File: src/rtl/md_pkg.sv
// Shared definitions for the EX-stage multiply/divide unit.
package md_pkg;

  localparam int unsigned XLEN      = 32;
  localparam int unsigned OP_W      = 3;
  localparam int unsigned DIV_STEPS = 32;

  // MDOp encodings; 3'b111 is an unused slot that behaves like MD_NONE
  localparam logic [OP_W-1:0] MD_NONE  = 3'b000;
  localparam logic [OP_W-1:0] MD_MULT  = 3'b001;
  localparam logic [OP_W-1:0] MD_MULTU = 3'b010;
  localparam logic [OP_W-1:0] MD_DIV   = 3'b011;
  localparam logic [OP_W-1:0] MD_DIVU  = 3'b100;
  localparam logic [OP_W-1:0] MD_MTHI  = 3'b101;
  localparam logic [OP_W-1:0] MD_MTLO  = 3'b110;

  typedef enum logic [1:0] {
    ST_IDLE,
    ST_MUL,
    ST_DIV,
    ST_FIX
  } md_state_e;

  // Two's-complement negate when neg is set
  function automatic logic [XLEN-1:0] neg_if(input logic neg, input logic [XLEN-1:0] x);
    return neg ? XLEN'(-x) : x;
  endfunction

endpackage

File: src/rtl/md_if.sv
// Issue/result bundle between the ID/EX pipeline and the multiply/divide unit.
interface md_if;
  import md_pkg::*;

  logic            start;
  logic [OP_W-1:0] MDOp;
  logic [XLEN-1:0] A;
  logic [XLEN-1:0] B;
  logic            flush;
  logic [XLEN-1:0] HI;
  logic [XLEN-1:0] LO;
  logic            busy;

  modport master (output start, MDOp, A, B, flush, input HI, LO, busy);
  modport slave  (input start, MDOp, A, B, flush, output HI, LO, busy);
endinterface

File: src/rtl/md_div_iter.sv
// Restoring divider datapath: one quotient bit per enabled cycle on unsigned magnitudes.
module md_div_iter
  import md_pkg::*;
(
  input  logic            clk,
  input  logic            rst,
  input  logic            load,
  input  logic            step,
  input  logic [XLEN-1:0] dividend,
  input  logic [XLEN-1:0] divisor,
  output logic [XLEN-1:0] quo,
  output logic [XLEN-1:0] rem,
  output logic            done_c
);

  localparam int unsigned ITER_W = $clog2(DIV_STEPS);

  logic [ITER_W-1:0] iter_q;
  logic [XLEN-1:0]   dvs_q;
  logic [XLEN:0]     shifted_c;
  logic [XLEN:0]     diff_c;

  // Shift the next dividend bit into the partial remainder and trial-subtract
  always_comb begin
    shifted_c = {rem, quo[XLEN-1]};
    diff_c    = shifted_c - {1'b0, dvs_q};
  end

  assign done_c = step && (iter_q == ITER_W'(DIV_STEPS - 1));

  // Quotient bits shift into the dividend register as dividend bits shift out
  always_ff @(posedge clk) begin
    if (rst) begin
      quo    <= '0;
      rem    <= '0;
      dvs_q  <= '0;
      iter_q <= '0;
    end else if (load) begin
      quo    <= dividend;
      rem    <= '0;
      dvs_q  <= divisor;
      iter_q <= '0;
    end else if (step) begin
      iter_q <= iter_q + ITER_W'(1);
      if (!diff_c[XLEN]) begin
        rem <= diff_c[XLEN-1:0];
        quo <= {quo[XLEN-2:0], 1'b1};
      end else begin
        rem <= shifted_c[XLEN-1:0];
        quo <= {quo[XLEN-2:0], 1'b0};
      end
    end
  end

endmodule

File: src/rtl/md_unit.sv
// Multi-cycle multiply/divide unit holding the architectural HI/LO registers.
module md_unit
  import md_pkg::*;
#(
  parameter int unsigned MUL_LAT = 4
) (
  input logic clk,
  input logic rst,
  md_if.slave md
);

  localparam int unsigned CNT_W = (MUL_LAT > 1) ? $clog2(MUL_LAT) : 1;

  md_state_e         state_q, state_d;
  logic [CNT_W-1:0]  cnt_q;
  logic [2*XLEN-1:0] prod_q;
  logic              neg_quo_q, neg_rem_q;

  logic              accept_c, signed_c;
  logic [2*XLEN-1:0] prod_c;
  logic [XLEN-1:0]   mag_a_c, mag_b_c;
  logic              mul_load_c, mul_wr_c, cnt_dec_c;
  logic              div_load_c, div_step_c, fix_wr_c;
  logic              mthi_wr_c, mtlo_wr_c;
  logic [XLEN-1:0]   quo, rem;
  logic              div_done_c;

  // Operand conditioning: one sign-extended multiplier serves mult and multu
  always_comb begin
    accept_c = md.start && !md.busy && !md.flush;
    signed_c = (md.MDOp == MD_MULT) || (md.MDOp == MD_DIV);
    prod_c   = {{XLEN{signed_c & md.A[XLEN-1]}}, md.A} * {{XLEN{signed_c & md.B[XLEN-1]}}, md.B};
    mag_a_c  = neg_if(signed_c & md.A[XLEN-1], md.A);
    mag_b_c  = neg_if(signed_c & md.B[XLEN-1], md.B);
  end

  // State register
  always_ff @(posedge clk) begin
    if (rst) state_q <= ST_IDLE;
    else     state_q <= state_d;
  end

  // Next-state and datapath strobes; flush cancels everything in flight
  always_comb begin
    state_d    = state_q;
    mul_load_c = 1'b0;
    mul_wr_c   = 1'b0;
    cnt_dec_c  = 1'b0;
    div_load_c = 1'b0;
    div_step_c = 1'b0;
    fix_wr_c   = 1'b0;
    mthi_wr_c  = 1'b0;
    mtlo_wr_c  = 1'b0;
    case (state_q)
      ST_IDLE: begin
        if (accept_c) begin
          case (md.MDOp)
            MD_MULT, MD_MULTU: begin
              state_d    = ST_MUL;
              mul_load_c = 1'b1;
            end
            MD_DIV, MD_DIVU: begin
              state_d    = ST_DIV;
              div_load_c = 1'b1;
            end
            MD_MTHI: mthi_wr_c = 1'b1;
            MD_MTLO: mtlo_wr_c = 1'b1;
            MD_NONE: ;
            default: ;
          endcase
        end
      end
      ST_MUL: begin
        if (cnt_q == '0) begin
          mul_wr_c = 1'b1;
          state_d  = ST_IDLE;
        end else begin
          cnt_dec_c = 1'b1;
        end
      end
      ST_DIV: begin
        div_step_c = 1'b1;
        if (div_done_c) state_d = ST_FIX;
      end
      ST_FIX: begin
        fix_wr_c = 1'b1;
        state_d  = ST_IDLE;
      end
      default: state_d = ST_IDLE;
    endcase
    if (md.flush) begin
      state_d  = ST_IDLE;
      mul_wr_c = 1'b0;
      fix_wr_c = 1'b0;
    end
  end

  // Multiply latch/counter, divide signs, busy flag and HI/LO
  always_ff @(posedge clk) begin
    if (rst) begin
      cnt_q     <= '0;
      prod_q    <= '0;
      neg_quo_q <= 1'b0;
      neg_rem_q <= 1'b0;
      md.busy   <= 1'b0;
      md.HI     <= '0;
      md.LO     <= '0;
    end else begin
      md.busy <= (state_d != ST_IDLE);
      if (mul_load_c) begin
        prod_q <= prod_c;
        cnt_q  <= CNT_W'(MUL_LAT - 1);
      end else if (cnt_dec_c) begin
        cnt_q <= cnt_q - CNT_W'(1);
      end
      if (div_load_c) begin
        neg_quo_q <= signed_c & (md.A[XLEN-1] ^ md.B[XLEN-1]);
        neg_rem_q <= signed_c & md.A[XLEN-1];
      end
      if (mthi_wr_c) md.HI <= md.A;
      if (mtlo_wr_c) md.LO <= md.A;
      if (mul_wr_c) begin
        md.HI <= prod_q[2*XLEN-1:XLEN];
        md.LO <= prod_q[XLEN-1:0];
      end
      if (fix_wr_c) begin
        md.HI <= neg_if(neg_rem_q, rem);
        md.LO <= neg_if(neg_quo_q, quo);
      end
    end
  end

  md_div_iter u_div (
    .clk     (clk),
    .rst     (rst),
    .load    (div_load_c),
    .step    (div_step_c),
    .dividend(mag_a_c),
    .divisor (mag_b_c),
    .quo     (quo),
    .rem     (rem),
    .done_c  (div_done_c)
  );

endmodule

File: src/flat_wrapper.sv
// flat-port wrapper written by rule: the top's interface ports become plain ports
module md_unit_flat import md_pkg::*;
#(
  parameter int unsigned MUL_LAT = 4
)
  (clk, rst, md_start, md_MDOp, md_A, md_B, md_flush, md_HI, md_LO, md_busy);
  md_if md_i ();
  input logic clk;
  input logic rst;
  input wire logic [$bits(md_i.start)-1:0] md_start;
  input wire logic [$bits(md_i.MDOp)-1:0] md_MDOp;
  input wire logic [$bits(md_i.A)-1:0] md_A;
  input wire logic [$bits(md_i.B)-1:0] md_B;
  input wire logic [$bits(md_i.flush)-1:0] md_flush;
  output wire logic [$bits(md_i.HI)-1:0] md_HI;
  output wire logic [$bits(md_i.LO)-1:0] md_LO;
  output wire logic [$bits(md_i.busy)-1:0] md_busy;
  assign md_i.start = md_start;
  assign md_i.MDOp = md_MDOp;
  assign md_i.A = md_A;
  assign md_i.B = md_B;
  assign md_i.flush = md_flush;
  assign md_HI = md_i.HI;
  assign md_LO = md_i.LO;
  assign md_busy = md_i.busy;
  md_unit #(.MUL_LAT(MUL_LAT)) u_core (.clk(clk), .rst(rst), .md(md_i));
endmodule
File: config.mk
export PLATFORM = ihp-sg13g2
export DESIGN_NAME = md_unit_flat
export DESIGN_NICKNAME = d
export VERILOG_FILES = /design/src/rtl/md_pkg.sv /design/src/rtl/md_if.sv /design/src/rtl/md_div_iter.sv /design/src/rtl/md_unit.sv /design/src/flat_wrapper.sv
export SDC_FILE = /design/constraint.sdc
export NUM_CORES = 2
export LEC_CHECK = 0
export BUFFER_PORTS_ARGS = -buffer_cell sg13g2_buf_2
export CORE_MARGIN = 20
export CORE_UTILIZATION = 50
export CTS_BUF_LIST = sg13g2_buf_2
export DETAILED_ROUTE_END_ITERATION = 10
export GPL_ROUTABILITY_DRIVEN = 1
export PLACE_DENSITY = 0.66
export SYNTH_ARGS = -nofsm -noshare
export SYNTH_HDL_FRONTEND = slang
export SYNTH_SLANG_ARGS = --single-unit
File: constraint.sdc
create_clock -name clk -period 6.3 [get_ports clk]
set_input_delay 0 -clock clk [delete_from_list [all_inputs] [get_ports clk]]
set_output_delay 0 -clock clk [all_outputs]
set_load 0.05 [all_outputs]
==> qor.txt <==
Run status - finished with violations
Violated checks - fanout limit
Post-DP Area - 138500 µm²
Drt drc - 0
Initial antenna violation count - 2
Die Span Y - 541.8 µm
N_taps - 0
IO Port Bufs - 135
Initial Util - 0.5031
# clock sinks - 236
Worst skew pair latency - 0.51 ns
Synth cell types - 38
Die ar. - 293600 µm²
Layout area overhead - 12.93%
Setup total negative slack - 0 ns
XOR/XNOR Fraction of Synth Area - 0.2776
CTS max path bufs - 3
Max_slew headroom - 0.7296
Max-Cap Viols - 0
Cells after synthesis - 11690
Final slew viol count - 0
Sequential share of the synthesized area - 0.09182
Fillers - 15190
Commonest non-fill, non-tap cell in the layout - buf_1
Ys Warns - 1
HPWL after DPL - 285600 µm
Commonest cells after routing, fill and taps aside - 2544 x buf_1, 1897 x nand2_1, 1855 x xnor2_1
Largest net degree at the start of global routing - 9
Unrepaired setup endpoints after global routing - true
Max-fanout violation count - 1
Synthesized flop and latch total - 236
Post-route cell area - 142200 µm²
Crit path largest cell delay - 0.18 ns
CP max-delay cell - a221oi_1
Vias in the first global route - 75340
CP max FO - 5
Drt wl/cell - 23.78 µm
Fraction of layout cells with a size suffix above 1 - 0.05835
CP Data Required Time - 6.65 ns
CP dominant cell by count - o21ai_1
Total gr overflow - 0
Clk slew on worst S/H paths - 0.07 ns
Critical path class - primary input to register
Final Skew - 0.04599 ns
CP bufs+invs - 15
CTS buffer count - 64
Arr. time, crit path - 6.57 ns
First DRT Iteration DRCs - 5331
Final wirelength - 329100 µm
Row count - 132
Core area - 250300 µm²
CP top delay family - compound AO/OA/AOI/OAI gates
Startpoint types - primary input
Clock root buffer - buf_2
First-pass GRT wire length - 498000 µm
Final setup viols - 0
Main combinational cell family by area after synthesis - simple AND/OR/NAND/NOR gates
Final period util - 0.9877
Max Freq - 0.1607 GHz
Simple-Gate Fraction of Synth Area - 0.3080
Vias - 81730
CTS tree - done
Synthesized area - 125900 µm²
Gr usage total - 0.1371
Nets - 13880
Multi-input gate area - 100200 µm²
Mux share of post-synthesis cell area - 0.005043
# IOs - 136
Htree depth - 3
Mean Syn Cell Area - 10.77 µm²
Hold/Removal Path Class - primary input to register
1st-pass router iterations - 5
Final estimated routing congestion in global placement - 0.5270
R2r setup slk - 0.36 ns
Routed Antenna Nets - 0
Crit end category - register
Compound-Gate Fraction of Synth Area - 0.2024
Avg Vias per Cell - 5.907
Die extent in x - 541.8 µm
Tmin final - 6.222 ns
Final hold viol count - 0
Worst slew pin tran - 0.6780 ns
FF+latch area - 11560 µm²
cell type report:
class                           count  area share
Multi-Input combinational cell   9763      0.7044
Timing Repair Buffer             3205      0.1853
Sequential cell                   236     0.08130
Tie cell                          236     0.01204
Inverter                          299     0.01148
Clock buffer                       65    0.004146
Clock inverter                     27    0.001097
Antenna cell                        5   0.0001914
per-layer routing:
metal | global-route usage | vias to the layer above | wire length [µm]
Metal2 | 0.3259 | 36210 | 159400
Metal4 | 0.005693 | 67 | 22790
Metal1 | - | 42050 | -
Metal3 | 0.2252 | 3399 | 146100
Metal5 | 0.0008789 | - | 849
worst register-to-register path, delay by kind of cell, from the launching register on:
| family | cells | stage delay [ns] |
|---|---|---|
| xor+xnor | 1 | 0.22 |
| compound gates | 28 | 3.60 |
| flops | 1 | 0.24 |
| buf+inv | 2 | 0.24 |
| simple gates | 12 | 1.52 |
metrics by stage:
stage          setup slack [ns]  instances    util  hold slack, ns
3_5_place_dp            -0.6706      13560  0.5534          0.1861
6_report                0.07751      13840  0.5682         0.02862
3_3_place_gp            -0.5564      13560  0.5534          0.1834
5_1_grt                 -0.2937      13830  0.5681        0.005144
4_1_cts               0.0007319      13670  0.5573        0.004325
2_1_floorplan            0.6176      11920       -          0.1874
final timing paths:
| check | from | to | depth (start not counted) |
|---|---|---|---|
| setup / recovery | md_B[3] | u_core.prod_q[61] | 56 |
| hold / removal | md_A[21] | u_core.u_div.quo[21] | 5 |
| setup reg to reg | u_core.u_div.dvs_q[0] | u_core.u_div.rem[14] | 43 |
| hold reg to reg | u_core.u_div.rem[24] | u_core.u_div.rem[25] | 2 |
registers in the layout, indices dropped and copies added (netlist names):
signal / flops
u_core.prod_q: 64
u_core.neg_quo_q: 1
u_core.md.HI: 32
u_core.state_q: 2
u_core.cnt_q: 2
u_core.md.LO: 32
u_core.md.busy: 1
u_core.u_div.iter_q: 5
u_core.u_div.rem: 32
u_core.u_div.dvs_q: 32
u_core.u_div.quo: 32
u_core.neg_rem_q: 1
cells by family (layout without fill, tap and decap cells):
kind of cell | after synthesis | count (layout)
AOI/OAI and AO/OA | 2609 | 2609
xor gates and xnor gates | 2408 | 2408
buffers and inverters | 1688 | 3596
DFF | 236 | 236
muxes | 35 | 35
other | 1 | 241
and+or+nand+nor | 4711 | 4711
Yosys cell counts (all sizes together):
| master | count | area, µm² |
|---|---|---|
| nand2 | 1917 | 13930 |
| xnor2 | 1855 | 26930 |
| buf | 1389 | 12860 |
| o21ai | 1143 | 10370 |
| nor2 | 988 | 7174 |
| a21oi | 905 | 8254 |
| xor2 | 553 | 8027 |
| and2 | 332 | 3012 |
| inv | 299 | 1633 |
| or2 | 275 | 2495 |
| nand2b | 238 | 2159 |
| a22oi | 236 | 2560 |
| dfrbpq | 236 | 11560 |
| a21o | 230 | 2921 |
| nand4 | 182 | 1981 |
| nand3 | 178 | 1615 |
| nor3 | 176 | 1604 |
| nor2b | 169 | 1533 |
| a221oi | 95 | 1379 |
| and3 | 83 | 1054 |
| nor4 | 65 | 794.7 |
| or3 | 48 | 609.6 |
| mux2 | 35 | 635.0 |
| nand3b | 28 | 355.6 |
| and4 | 22 | 319.3 |
| or4 | 10 | 145.2 |
| tiehi | 1 | 7.258 |
timing repair:
action / in CTS / in global routing
hold buffers: 8 / 3
hold endpoints to repair: 24 / 3
endpoints found under the setup margin: 4 / 39
pin swaps: 12 / 238
setup buffers: 3 / 162
resized for setup: 22 / 317
Power is left out: the tool's default activity adds up to more than one toggle a clock period on the data nets, which glitch-free logic cannot reach.
